File: config.mk
export PLATFORM = ihp-sg13g2
export DESIGN_NAME = regfile_port_arbiter
export DESIGN_NICKNAME = d
export VERILOG_FILES = /design/src/rtl/regfile_port_arbiter_pkg.sv /design/src/rtl/regfile_port_arbiter_rr_arb2.sv /design/src/rtl/regfile_port_arbiter.sv
export SDC_FILE = /design/constraint.sdc
export NUM_CORES = 1
export LEC_CHECK = 0
export ABC_AREA = 1
export BUFFER_PORTS_ARGS = -buffer_cell sg13g2_buf_1
export CAP_MARGIN = 20
export CORE_MARGIN = 30
export CORE_UTILIZATION = 54
export CTS_CLUSTER_DIAMETER = 50
export CTS_CLUSTER_SIZE = 7
export DETAILED_ROUTE_END_ITERATION = 12
export MAX_ROUTING_LAYER = Metal4
export PLACE_DENSITY = 0.95
export SYNTH_ARGS = -nofsm -noshare
export SYNTH_HDL_FRONTEND = slang
export SYNTH_SLANG_ARGS = --single-unit
File: constraint.sdc
create_clock -name Clk -period 1.5 [get_ports Clk]
set_input_delay 0.225 -clock Clk [delete_from_list [all_inputs] [get_ports Clk]]
set_output_delay 0.225 -clock Clk [all_outputs]
set_load 0.01 [all_outputs]
File: src/rtl/regfile_port_arbiter_pkg.sv
// Shared constants and types for the register-file port arbiter.
//   DW        data width, must match the register file
//   AW        register address width (2**AW registers)
//   REG_ZERO  hard-zero register index
//   REQ_CORE  requester index of the core datapath
//   REQ_DBG   requester index of the debug/loader port
package regfile_port_arbiter_pkg;

    localparam int unsigned DW = 32;
    localparam int unsigned AW = 5;

    localparam logic [AW-1:0] REG_ZERO = '0;

    localparam int unsigned REQ_CORE = 0;
    localparam int unsigned REQ_DBG  = 1;

    typedef logic [AW-1:0] reg_addr_t;
    typedef logic [DW-1:0] reg_data_t;

endpackage

File: src/rtl/regfile_port_arbiter_rr_arb2.sv
// Two-way round-robin arbiter.
//   clk  rising-edge clock
//   rst  synchronous active-high reset; forces gnt low and pointer to REQ_CORE
//   req  request vector, bit i = requester i
//   gnt  one-hot (or zero) grant vector, combinational from req
// The pointer names the requester preferred on contention and only moves when both request.
module rr_arb2
    import regfile_port_arbiter_pkg::*;
(
    input  logic       clk,
    input  logic       rst,
    input  logic [1:0] req,
    output logic [1:0] gnt
);

    logic ptr_q;
    logic ptr_d;

    always_comb begin
        gnt   = 2'b00;
        ptr_d = ptr_q;
        if (!rst) begin
            case (req)
                2'b01:   gnt[REQ_CORE] = 1'b1;
                2'b10:   gnt[REQ_DBG]  = 1'b1;
                2'b11: begin
                    if (ptr_q) gnt[REQ_DBG]  = 1'b1;
                    else       gnt[REQ_CORE] = 1'b1;
                    ptr_d = ~ptr_q;
                end
                default: gnt = 2'b00;
            endcase
        end
    end

    always_ff @(posedge clk) begin
        if (rst) ptr_q <= 1'b0;
        else     ptr_q <= ptr_d;
    end

endmodule

File: src/rtl/regfile_port_arbiter.sv
// Shares a 2R1W register file between two requesters.
//   Clk, Rst                 clock, synchronous active-high reset
//   RdReq*/RdAddr*           per-requester read request (pulse) and address
//   RdValid*/RdData*         registered read response, one cycle after RdReq
//   WrReq*/WrAddr*/WrData*   write request, held until WrGnt
//   WrGnt*                   combinational write grant
//   Ard1/Ard2, Dout1/Dout2   regfile read ports (requester 0 -> port 1, requester 1 -> port 2)
//   Awr/Din/WrEn             regfile write port, driven from the registered W stage
module regfile_port_arbiter #(
    parameter int unsigned DW = regfile_port_arbiter_pkg::DW,
    parameter int unsigned AW = regfile_port_arbiter_pkg::AW
) (
    input  logic          Clk,
    input  logic          Rst,
    input  logic          RdReq0,
    input  logic [AW-1:0] RdAddr0,
    output logic          RdValid0,
    output logic [DW-1:0] RdData0,
    input  logic          RdReq1,
    input  logic [AW-1:0] RdAddr1,
    output logic          RdValid1,
    output logic [DW-1:0] RdData1,
    input  logic          WrReq0,
    input  logic [AW-1:0] WrAddr0,
    input  logic [DW-1:0] WrData0,
    input  logic          WrReq1,
    input  logic [AW-1:0] WrAddr1,
    input  logic [DW-1:0] WrData1,
    output logic          WrGnt0,
    output logic          WrGnt1,
    output logic [AW-1:0] Ard1,
    output logic [AW-1:0] Ard2,
    input  logic [DW-1:0] Dout1,
    input  logic [DW-1:0] Dout2,
    output logic [AW-1:0] Awr,
    output logic [DW-1:0] Din,
    output logic          WrEn
);

    import regfile_port_arbiter_pkg::*;

    localparam logic [AW-1:0] Zero = AW'(REG_ZERO);

    logic [1:0]    gnt;
    logic [AW-1:0] sel_addr;
    logic [DW-1:0] sel_data;

    logic          w_valid_q;
    logic [AW-1:0] awr_q;
    logic [DW-1:0] din_q;

    logic          rd_valid0_q, rd_valid1_q;
    logic [DW-1:0] rd_data0_q, rd_data1_q;
    logic [DW-1:0] rd_data0_d, rd_data1_d;

    assign Ard1 = RdAddr0;
    assign Ard2 = RdAddr1;

    rr_arb2 u_arb (
        .clk (Clk),
        .rst (Rst),
        .req ({WrReq1, WrReq0}),
        .gnt (gnt)
    );

    assign WrGnt0 = gnt[REQ_CORE];
    assign WrGnt1 = gnt[REQ_DBG];

    always_comb begin
        sel_addr = WrAddr0;
        sel_data = WrData0;
        if (gnt[REQ_DBG]) begin
            sel_addr = WrAddr1;
            sel_data = WrData1;
        end
    end

    // W stage: a write to r0 is granted but never becomes valid, so it never commits.
    always_ff @(posedge Clk) begin
        if (Rst) begin
            w_valid_q <= 1'b0;
            awr_q     <= '0;
            din_q     <= '0;
        end else if (|gnt) begin
            w_valid_q <= (sel_addr != Zero);
            awr_q     <= sel_addr;
            din_q     <= sel_data;
        end else begin
            w_valid_q <= 1'b0;
        end
    end

    // Gating with Rst keeps a write already in the W stage from committing during reset.
    assign WrEn = w_valid_q & ~Rst;
    assign Awr  = awr_q;
    assign Din  = din_q;

    // The regfile only commits at the end of the W cycle, so Dout is stale for that
    // address; forward Din instead. r0 is forced to zero.
    always_comb begin
        rd_data0_d = Dout1;
        if (RdAddr0 == Zero)                       rd_data0_d = '0;
        else if (w_valid_q && (awr_q == RdAddr0)) rd_data0_d = din_q;

        rd_data1_d = Dout2;
        if (RdAddr1 == Zero)                       rd_data1_d = '0;
        else if (w_valid_q && (awr_q == RdAddr1)) rd_data1_d = din_q;
    end

    always_ff @(posedge Clk) begin
        if (Rst) begin
            rd_valid0_q <= 1'b0;
            rd_valid1_q <= 1'b0;
            rd_data0_q  <= '0;
            rd_data1_q  <= '0;
        end else begin
            rd_valid0_q <= RdReq0;
            rd_valid1_q <= RdReq1;
            if (RdReq0) rd_data0_q <= rd_data0_d;
            if (RdReq1) rd_data1_q <= rd_data1_d;
        end
    end

    assign RdValid0 = rd_valid0_q;
    assign RdValid1 = rd_valid1_q;
    assign RdData0  = rd_data0_q;
    assign RdData1  = rd_data1_q;

endmodule

==> results of run 1 <==
[area by class of cell]
type	instances	share of cell area [%]
clock buffers	17	5.161
clock inverters	7	0.2624
inverters	112	4.249
multi-input cells	523	31.07
flip-flops and latches	105	35.43
tie cells	105	5.249
repair buffers	367	18.58
[worst paths after layout]
kind	cells past startpoint	endpoint	start
min reg2reg	2	RdData0[26]	RdData0[26]
min	3	Din[2]	WrData0[2]
max reg2reg	9	RdData1[29]	Awr[1]
max	9	RdData1[29]	Awr[1]
[critical path, stage by stage, from the launching register on]
cell      delay [ns]
dfrbpq_1        0.20
inv_1           0.10
nand2_1         0.05
nand3_1         0.10
nor2_2          0.09
buf_1           0.19
buf_2           0.18
nand3_1         0.12
nand3_1         0.09
a21oi_1         0.08
[timing repair]
item                       in CTS  in global routing
gates resized for setup         0                  2
setup endpoints to repair       0                  1
hold buffers                    0                  0
[flip-flops by register name, indices dropped and copies added, names as in the netlist]
name         cells
RdData1         32
Awr              5
w_valid_q        1
RdValid0         1
RdValid1         1
Din             32
u_arb.ptr_q      1
RdData0         32
[stage by stage]
stage          setup slack (ns)  cell area [um^2]
2_1_floorplan            0.4786             11620
3_3_place_gp             0.1616             13730
3_5_place_dp             0.1293             13730
4_1_cts                  0.1062             14520
5_1_grt                 0.03957             14520
6_report                 0.1666             14520
[where the power goes]
part | switching (W) | total, W | internal (W)
registers | 0.0000829 | 0.00409 | 0.00401
clock network | 0.000821 | 0.00243 | 0.00161
logic | 0.000543 | 0.000853 | 0.000310
[logic make-up after synthesis]
family                    count (synthesis)  share of synthesized area [%]
and+or+nand+nor                         357                          27.18
other                                     1                        0.06681
xor gates and xnor gates                  5                         0.6681
buffers and inverters                   180                          11.06
DFF                                     105                          47.35
AOI/OAI and AO/OA                       161                          13.68
[cells in the final DEF (no fill, tap or decap)]
cell and n:
tiehi 105, a221oi_1 1, buf_4 2, buf_16 16, nor3_1 4, buf_1 354, buf_2 11, nand2b_1 38
a22oi_1 1, nand2_1 152, nor4_1 1, xnor2_1 4, dfrbpq_1 105, a21oi_1 105, inv_2 1, xor2_1 1
a21o_1 5, nor2_1 12, nor2_2 2, nand3_1 140, nor2b_1 5, o21ai_1 49, inv_4 1, inv_1 117
buf_8 1, nand2_2 3
[metal layers]
layer / up-vias / track usage (%) / part of all wire (%)
Metal2: 2896 / 26.90 / 51
Metal3: 234 / 16.77 / 44
Metal4: 0 / 0.3926 / 4.8
Metal5: - / - / 0
Metal1: 3425 / - / -
==> summary by stage, run 1 <==
Synth
After synthesis, the cell types taking the most area are dfrbpq_1 47%, nand3_1 12%, nand2_1 10%, a21oi_1 8.8%, inv_1 5.5%. The commonest cells after synthesis are 152 x nand2_1, 140 x nand3_1, 110 x inv_1, 105 x a21oi_1, 105 x dfrbpq_1. The most repeated cell in the gate-level netlist after synthesis is nand2_1. In this run, synthesis produced a sequential element count of 105. For this run, the number of Yosys warnings is 1. The leading area contributor after synthesis is dfrbpq_1.

The synthesized instance count is 809. Averaged over all synthesized cells, the footprint is 13.43 um^2. The primary flip-flop cell chosen by synthesis mapping is dfrbpq_1. In this run, distinct cell masters in the synthesized netlist total 25. The fraction of synthesized cell area taken by the top area cell type is 47.35%. After synthesis the cells add up to 10860 um^2. The proportion of synthesized chip area in sequential cells is 47.35%.

Worst setup path
In this run the worst path has a maximum fanout of 8. The setup path with the least slack is of type reg2reg. The critical path data arrival time is 1.50 ns. The endpoint kind of the worst setup timing path is a register. The required time of the critical path is 1.67 ns.

The register-to-register setup slack is 0.17 ns. STA classifies the critical path startpoint as a register.

Min path
The path category of the worst min-delay check is in2reg.

Route
In the routed design, unresolved DRC markers number 0. The routed design has 33470 um of wire. The Metal4 wirelength from detailed routing is 1599 um. The violation count after the first detailed-route iteration is 617.

The pre-antenna-repair detailed-routing pass consisted of 5 iterations. Dividing the detail-routed wire length by the instance count gives 27.08 um. Detailed routing placed a total of 14800 um of wire on Metal3.

The final route contains 6555 vias. The routed via count divided by cell count is 5.303. The count of nets left with antenna violations once routing finished came out at 0.

After detailed routing, the wire length on Metal2 is 17070 um.

STA
Setup violations remaining at the end of the flow were counted as 0. The number of max-fanout violations in the final report is 1. The remaining max-slew budget at the tightest pin is 84.87%. The number of max-slew violations in the final report was 0. The setup TNS is 0 ns. The final setup skew is 0.002910 ns. Across all hold checks on the routed design, the worst slack comes to 0.1221 ns. In the finished design, the share of the clock period the worst path needs comes to 88.89%. For the pin with the worst max-slew slack, the measured transition is 0.3793 ns. Setup repair after global routing left no endpoint under its margin.

The shortest period the worst path allows is 1.333 ns. Based on the critical path, the design can be clocked at up to 750.0 MHz. The count of final hold-check violations came to 0.

Clock tree
The CTS clock-pin slew for the worst setup and hold paths is 0.03 ns. Buffers inserted during clock tree synthesis total 17. The clock network latency to the later pin of the worst-skew pair is 0.29 ns. CTS placed an instance of buf_8 at the clock tree root. The number of levels the H-tree was split into is 4. The maximum number of buffers from clock root to sink is 2.

CTS saw 105 sinks. Buffers added to address setup during post-CTS repair amount to 0. The TritonCTS clock tree is built.

Floorplan
Row generation in the floorplan step produced 37 rows. The overall die width is 201.8 um. The initial utilization of the core area, before any placement, comes to 55.04%. The total core area is 19740 um^2. The full die area is 40740 um^2. The number of well taps is 0. The chip height is 201.8 um. In this run the count of I/O pins placed on the die edge is 270.

Power
In this run the static leakage power is 409.4 nW. For this design the ratio of total power to cell area is 507.9 nW/um^2. The completed layout was analyzed and its total power is 0.007374 W. The maximum VDD drop is 6.422 mV.

Final layout
The number of filler instances in the final layout is 914. The non-filler instance count after layout is 1236. In the final layout, flip-flops and latches occupy 5144 um^2. The count of inserted antenna diode cells is 0.

The layout overhead on the synthesized area is 33.66%. The post-layout utilization of the core is 73.56%. The layout net count is 1385.

The area occupied by multi-input gates is 4511 um^2. The post-route netlist has 2.994% of its cells at a drive strength greater than 1.

Flow run
Across the run, the number of max-cap violations was 0.

Global route
The number of antenna violations at the first check in global routing is 0. The via count of the first global-routing pass came to 6678. The first global-routing pass estimated 49130 um of wire. The overall track demand over capacity in global routing is 14.86%. The residual overflow from global routing is 0. Entering global routing, the biggest net connects 17 pins.

Placement
After legalization and detailed placement, the total HPWL measured 28850 um. Once placement completed, the tool counted placed cells totaling 1212. The number of input and output port buffers inserted is 269. Routability-driven placement finished with a final weighted congestion of 0.7864.

Run status
The final reports fail on fanout limit. The run finished, with violations left.
Power figures use the tool's default switching activity.
==> run 2: changes to the inputs <==
--- a/config.mk
+++ b/config.mk
@@ -8,8 +8,10 @@
 export ABC_AREA = 1
 export BUFFER_PORTS_ARGS = -buffer_cell sg13g2_buf_1
 export CAP_MARGIN = 20
+export CELL_PAD_IN_SITES_DETAIL_PLACEMENT = 2
+export CELL_PAD_IN_SITES_GLOBAL_PLACEMENT = 2
 export CORE_MARGIN = 30
-export CORE_UTILIZATION = 54
+export CORE_UTILIZATION = 31
 export CTS_CLUSTER_DIAMETER = 50
 export CTS_CLUSTER_SIZE = 7
 export DETAILED_ROUTE_END_ITERATION = 12
==> summary by stage, run 2 (same netlist as run 1, synthesis figures left out) <==
Run status
The flow ran to the end, but the final reports show violations. The final reports fail on fanout limit.

Clock tree
The number of setup buffers added after CTS was 0 (unchanged). The number of buffers created by CTS is 17 (unchanged). TritonCTS built the clock tree. The number of hold-repair buffers added at the cts stage is 0 (unchanged). CTS placed an instance of buf_8 at the clock tree root. The clock network latency to the later pin of the worst-skew pair is 0.30 ns (about the same). The number of clock sinks seen by CTS was 105 (unchanged). The quantity of gates resized following cts came to 0 (unchanged).

The maximum number of buffers from clock root to sink is 2 (unchanged). The CTS clock-pin slew for the worst setup and hold paths came to 0.03 ns (about the same). The number of levels the H-tree was split into is 4 (unchanged).

Global route
The via count of the first global-routing pass came to 7218 (+8.1%). The global-route wire length before repair is 59410 um (+21%). The largest net degree at the start of global routing came to 17 (unchanged).

The number of antenna violations at the first check in global routing is 0 (unchanged). The overall track demand over capacity in global routing is 12.27% (-2.6 points). The residual overflow from global routing is 0 (unchanged).

Route
The residual DRC count was 0 (unchanged). In this run the top signal layer used is Metal4. The iteration count of the initial detailed-routing pass is 4 (-1). The Metal3 routed wirelength came to 18720 um (+26%). The total length of routed wires was 41800 um (+25%). The residual antenna-violating net count after detailed routing came to 0 (unchanged). The total via count in the routed design is 6638 (+1.3%).

The detailed-routing wirelength on Metal2 is 22510 um (+32%). The mean routed wirelength per cell came to 33.63 um (+24%). The routed via count divided by cell count came to 5.340 (+0.70%). The violation count after the first detailed-route iteration is 303 (-51%). The Metal4 wirelength from detailed routing is 569 um (-64%).

STA
The hold slack is 0.1131 ns (-0.009022 ns). The shortest period the worst path allows was 1.356 ns (+0.02250 ns). The final number of setup-violating endpoints came to 0 (unchanged).

The post-route clock period utilization is 90.39% (+1.5 points). The number of max-slew violations in the final report came to 0 (unchanged). The measured slew at the worst slew-check pin is 0.3955 ns (+0.01617 ns). The final setup skew was 0.003722 ns (+0.0008124 ns). The remaining max-slew budget at the tightest pin was 84.23% (-0.64 points). The top achievable clock speed is 737.5 MHz (-1.7%). Setup repair after global routing left no endpoint under its margin. The count of final hold-check violations is 0 (unchanged).

The number of max-fanout violations in the final report is 1 (unchanged).

Final layout
The non-filler instance count after layout is 1243 (+0.57%). The fraction of final layout cells with drive strength greater than 1 came to 4.023% (+1.0 points). The layout overhead on the synthesized area is 34.98%.

The count of inserted antenna diode cells is 0 (unchanged). The most common library cell in the layout ignoring fill and taps is buf_1. The number of filler instances in the final layout was 2484 (+170%).

The post-layout utilization of the core came to 42.40% (-31 points). The layout net count is 1392 (+0.51%). The library cells used most frequently in the layout, excluding fill and tap cells, are 348 x buf_1, 152 x nand2_1, 140 x nand3_1.

Min path
The path category of the worst min-delay check is in2reg. The critical hold path startpoint is WrData0[2]. The end of the worst hold path is Din[2]. The worst hold path stage count is 3 (unchanged).

Worst setup path
The peak fanout along the critical path is 8 (unchanged). Walking the worst path, the cells encountered are inv_1 -> nand2_1 -> nand3_1 -> nor2_2 -> buf_4 -> buf_1 -> buf_1 -> nand3_1 -> nand3_1 -> a21oi_1. The worst setup path is of the reg2reg kind. The most numerous cell type found on the critical path is nand3_1.

The cell with the biggest individual delay on the critical path is dfrbpq_1. In this design, the largest share of critical-path delay is due to buffers and inverters. The launching element type of the critical path is a register. The delay of the slowest cell on the worst path was 0.22 ns (+0.02 ns). The number of buffer and inverter instances along the worst setup path was 4 (+1). The endpoint of the worst-slack reg-to-reg timing path is RdData0[4].

The critical path data arrival time is 1.53 ns (+0.03 ns). Tracing the worst setup path back leads to its startpoint at Awr[0]. The required time of the critical path is 1.68 ns (about the same).

The register-to-register setup slack is 0.14 ns (-0.02 ns). The worst setup path is captured at a register. The worst register-to-register path begins at Awr[0]. The number of cells on the worst reg-to-reg path came to 10 (+1).

Placement
The post-placement cell count is 1219 (+0.58%). The detailed placement HPWL is 36440 um (+26%). The final estimated routing congestion in global placement is 0.7472 (-5.0%). The number of input and output port buffers inserted was 269 (unchanged).

Power
The maximum VDD drop is 12.00 mV (+87%). The overall power of the completed layout is 0.007512 W (+1.9%). The power density of the placed cells is 512.3 nW/um^2 (+0.88%). The leakage power summed over all cells came to 1266 nW (+210%).

Floorplan
The full die area is 61110 um^2 (+50%). The chip height is 247.2 um (+22%). The overall die width is 247.2 um (+22%). The number of well taps is 0 (unchanged).

The number of top-level design ports is 270 (unchanged). The initial core utilization is 31.41% (-24 points). The total core area came to 34580 um^2 (+75%). The total number of placement rows is 49 (+32%).

Flow run
The number of maximum-capacitance constraint violations is 0 (unchanged).
-- run 2: worst max path at each step --
stage	end	slack, ns	cells past startpoint
finish	RdData0[4]	0.14	10
global route	RdData0[5]	0.04	10
CTS	RdData1[16]	0.13	9
detailed placement	RdData1[25]	-0.02	8
global placement	RdData1[30]	0.1	8
floorplan	Din[6]	0.48	10
-- run 2: area by class of cell --
class                           instances  area [um^2]  share of cell area (%)
Sequential cell                       105         5144                   35.08
Timing Repair Buffer                  374         2841                   19.38
Inverter                              112        616.9                   4.207
Tie cell                              105        762.0                   5.197
Clock buffer                           17        749.3                   5.111
Multi-Input combinational cell        523         4511                   30.76
Clock inverter                          7        38.10                  0.2599
-- run 2: worst reg2reg max path, delay by kind of cell, from the launching register on --
kind	cells	stage delay [ns]
AND/OR/NAND/NOR	5	0.46
flip-flops	1	0.22
AO/OA/AOI/OAI	1	0.06
buffers and inverters	4	0.48
-- run 2: layer usage --
metal,vias up,track usage (%)
Metal5,-,-
Metal4,0,0.1480
Metal3,83,14.02
Metal2,3110,22.16
Metal1,3445,-
-- run 2: where the power goes --
| group | internal (W) | switching, W |
|---|---|---|
| Sequential | 0.00401 | 0.0000844 |
| Combinational | 0.000329 | 0.000594 |
| Clock | 0.00161 | 0.000886 |
-- run 2: metrics by stage --
step	instance area (um^2)	setup WS, ns	setup TNS (ns)
final	14660	0.1441	0
after global routing	14660	0.04269	0
after CTS	14660	0.1289	0
after detailed placement	13870	-0.02133	-0.1312
after global placement	13860	0.09784	0
after floorplan	11620	0.4786	0
==> run 3: changes to the inputs <==
--- a/config.mk
+++ b/config.mk
@@ -8,10 +8,10 @@
 export ABC_AREA = 1
 export BUFFER_PORTS_ARGS = -buffer_cell sg13g2_buf_1
 export CAP_MARGIN = 20
-export CELL_PAD_IN_SITES_DETAIL_PLACEMENT = 2
-export CELL_PAD_IN_SITES_GLOBAL_PLACEMENT = 2
+export CELL_PAD_IN_SITES_DETAIL_PLACEMENT = 0
+export CELL_PAD_IN_SITES_GLOBAL_PLACEMENT = 1
 export CORE_MARGIN = 30
-export CORE_UTILIZATION = 31
+export CORE_UTILIZATION = 40
 export CTS_CLUSTER_DIAMETER = 50
 export CTS_CLUSTER_SIZE = 7
 export DETAILED_ROUTE_END_ITERATION = 12
==> summary by stage, run 3 (same netlist as run 1, synthesis figures left out) <==
Worst setup path
The cell with the biggest individual delay on the critical path is dfrbpq_1. The peak fanout along the critical path is 8 (unchanged). STA classifies the critical path startpoint as a register. The critical path data arrival time is 1.12 ns (-0.41 ns). In this design, the critical path's most frequently occurring cell is buf_1.

The critical path goes through inv_1 -> nand2_1 -> nand2_2 -> inv_2 -> buf_1 -> buf_1. STA classifies the critical path endpoint as an output port. The type of the worst setup path is reg2out.

The required time of the critical path came to 1.27 ns (-0.41 ns). The delay of the slowest cell on the worst path came to 0.20 ns (-0.02 ns).

STA
The number of max-fanout violations in the final report is 1 (unchanged). The measured slew at the worst slew-check pin came to 0.2479 ns (-0.1476 ns). The post-route clock period utilization is 89.80% (-0.59 points). The remaining max-slew budget at the tightest pin is 90.11% (+5.9 points). The top achievable clock speed is 742.4 MHz (+0.65%). The shortest period the worst path allows is 1.347 ns (-0.008785 ns).

Setup repair after global routing left no endpoint under its margin. The number of max-slew violations in the final report came to 0 (unchanged). The count of final hold-check violations is 0 (unchanged). The final setup skew was 0.008516 ns (+0.004794 ns). The final number of setup-violating endpoints is 0 (unchanged).

The setup TNS was 0 ns (unchanged). The hold slack was 0.1085 ns (-0.004633 ns).

Floorplan
The chip height is 224.8 um (-9.1%). The total number of placement rows is 43 (-12%). The full die area is 50530 um^2 (-17%). The number of top-level design ports is 270 (unchanged). The overall die width is 224.8 um (-9.1%). The total core area is 26680 um^2 (-23%).

The initial core utilization is 40.71% (+9.3 points). The number of well taps is 0 (unchanged).

Route
The residual DRC count is 0 (unchanged). The total length of routed wires is 34310 um (-18%). In this run the top signal layer used is Metal4.

The detailed-routing wirelength on Metal2 is 17340 um (-23%). The iteration count of the initial detailed-routing pass is 4 (unchanged). The residual antenna-violating net count after detailed routing is 0 (unchanged). The Metal3 routed wirelength is 16160 um (-14%). The mean routed wirelength per cell came to 27.83 um (-17%). The violation count after the first detailed-route iteration was 326 (+7.6%). The total via count in the routed design is 6358 (-4.2%). The routed via count divided by cell count is 5.157 (-3.4%). The Metal4 wirelength from detailed routing is 809 um (+42%).

Power
The maximum VDD drop is 10.40 mV (-13%). The sequential power share was 55.2% (+0.8 points). The power density of the placed cells was 506.5 nW/um^2 (-1.1%). The internal power consumption is 0.005949 W (about the same).

The share of total power in combinational logic was 11.8% (-0.5 points). The power dissipated by switching net loads is 0.001455 W (-7.0%). The net switching fraction of the power is 19.65% (-1.2 points). The leakage power summed over all cells was 799.9 nW (-37%).

The clock network fraction of total power is 33.0% (-0.3 points).

Clock tree
The number of hold-repair buffers added at the cts stage is 0 (unchanged). The library cell used as clock root buffer is buf_8. The number of buffers created by CTS is 17 (unchanged). The number of clock sinks seen by CTS came to 105 (unchanged). The clock network latency to the later pin of the worst-skew pair is 0.30 ns (about the same). The maximum number of buffers from clock root to sink is 2 (unchanged).

The CTS clock-pin slew for the worst setup and hold paths is 0.03 ns (about the same). The number of setup buffers added after CTS is 0 (unchanged). The quantity of gates resized following cts is 0 (unchanged).

The TritonCTS clock tree is built. The number of levels the H-tree was split into is 4 (unchanged).

Placement
The number of input and output port buffers inserted is 269 (unchanged). The final estimated routing congestion in global placement is 0.7691 (+2.9%). The detailed placement HPWL is 29880 um (-18%). The post-placement cell count is 1209 (-0.82%).

Run status
The checks that failed: fanout limit. The flow ran to the end, but the final reports show violations.

Final layout
The fraction of final layout cells with drive strength greater than 1 was 3.893% (-0.13 points). The count of inserted antenna diode cells is 0 (unchanged). The non-filler instance count after layout came to 1233 (-0.80%).

The library cell used most frequently in the layout, excluding fill and tap cells, is buf_1. The top cell types in the final layout, fill and taps aside, are 340 x buf_1, 152 x nand2_1, 140 x nand3_1. The layout net count was 1382 (-0.72%). The layout overhead on the synthesized area is 34.57%.

Flow run
The number of maximum-capacitance constraint violations is 0 (unchanged).

Global route
The global-route wire length before repair is 49240 um (-17%). The largest net degree at the start of global routing is 17 (unchanged). The overall track demand over capacity in global routing came to 12.22% (-0.043 points). The via count of the first global-routing pass is 6622 (-8.3%). The number of antenna violations at the first check in global routing is 0 (unchanged). The residual overflow from global routing is 0 (unchanged).

Min path
In this run the worst hold path is classified as in2reg.
[run 3: layout make-up]
class | instances | area, um^2
clock inverter | 7 | 38.10
inverter | 112 | 616.9
multi-input combinational | 523 | 4511
fill | 1647 | 12060
timing repair buffer | 364 | 2798
sequential | 105 | 5144
clock buffer | 17 | 749.3
tie | 105 | 762.0
[run 3: power by group through the flow]
stage | Sequential, W | Combinational (W) | Clock, W
after floorplan | 0.00413 | 0.000435 | 0
after global placement | 0.00412 | 0.000869 | 0
after detailed placement | 0.00412 | 0.000874 | 0
after CTS | 0.00409 | 0.000877 | 0.00249
after global routing | 0.00410 | 0.000980 | 0.00258
final | 0.00409 | 0.000873 | 0.00244
[run 3: critical path: cells and delay by family, from the launching register on]
kind	cells	cell delay, ns
buf+inv	4	0.43
simple gates	2	0.20
flops	1	0.20
[run 3: final timing paths]
path	startpoint	endpoint	slack [ns]	cells past startpoint
worst max-delay path	u_arb.ptr_q	WrGnt1	0.15	6
worst min-delay path	WrData0[2]	Din[2]	0.11	3
worst max register to register	Awr[3]	RdData0[28]	0.19	10
worst min register to register	RdData1[13]	RdData1[13]	0.30	2
[run 3: through the flow]
step                      setup WS [ns]  area (um^2)  total power (W)  util [%]
after floorplan                  0.4786        11620         0.004569         -
after global placement           0.1585        13830         0.004985     51.84
after detailed placement         0.1198        13830         0.004999     51.84
after CTS                        0.1467        14620         0.007456     54.79
after global routing            0.03844        14620         0.007662     54.79
final                            0.1529        14620         0.007405     54.79
[run 3: layer usage]
| metal | track usage [%] | vias up |
|---|---|---|
| Metal1 | - | 3430 |
| Metal2 | 20.97 | 2796 |
| Metal3 | 14.83 | 132 |
| Metal4 | 0.1785 | 0 |
| Metal5 | - | - |
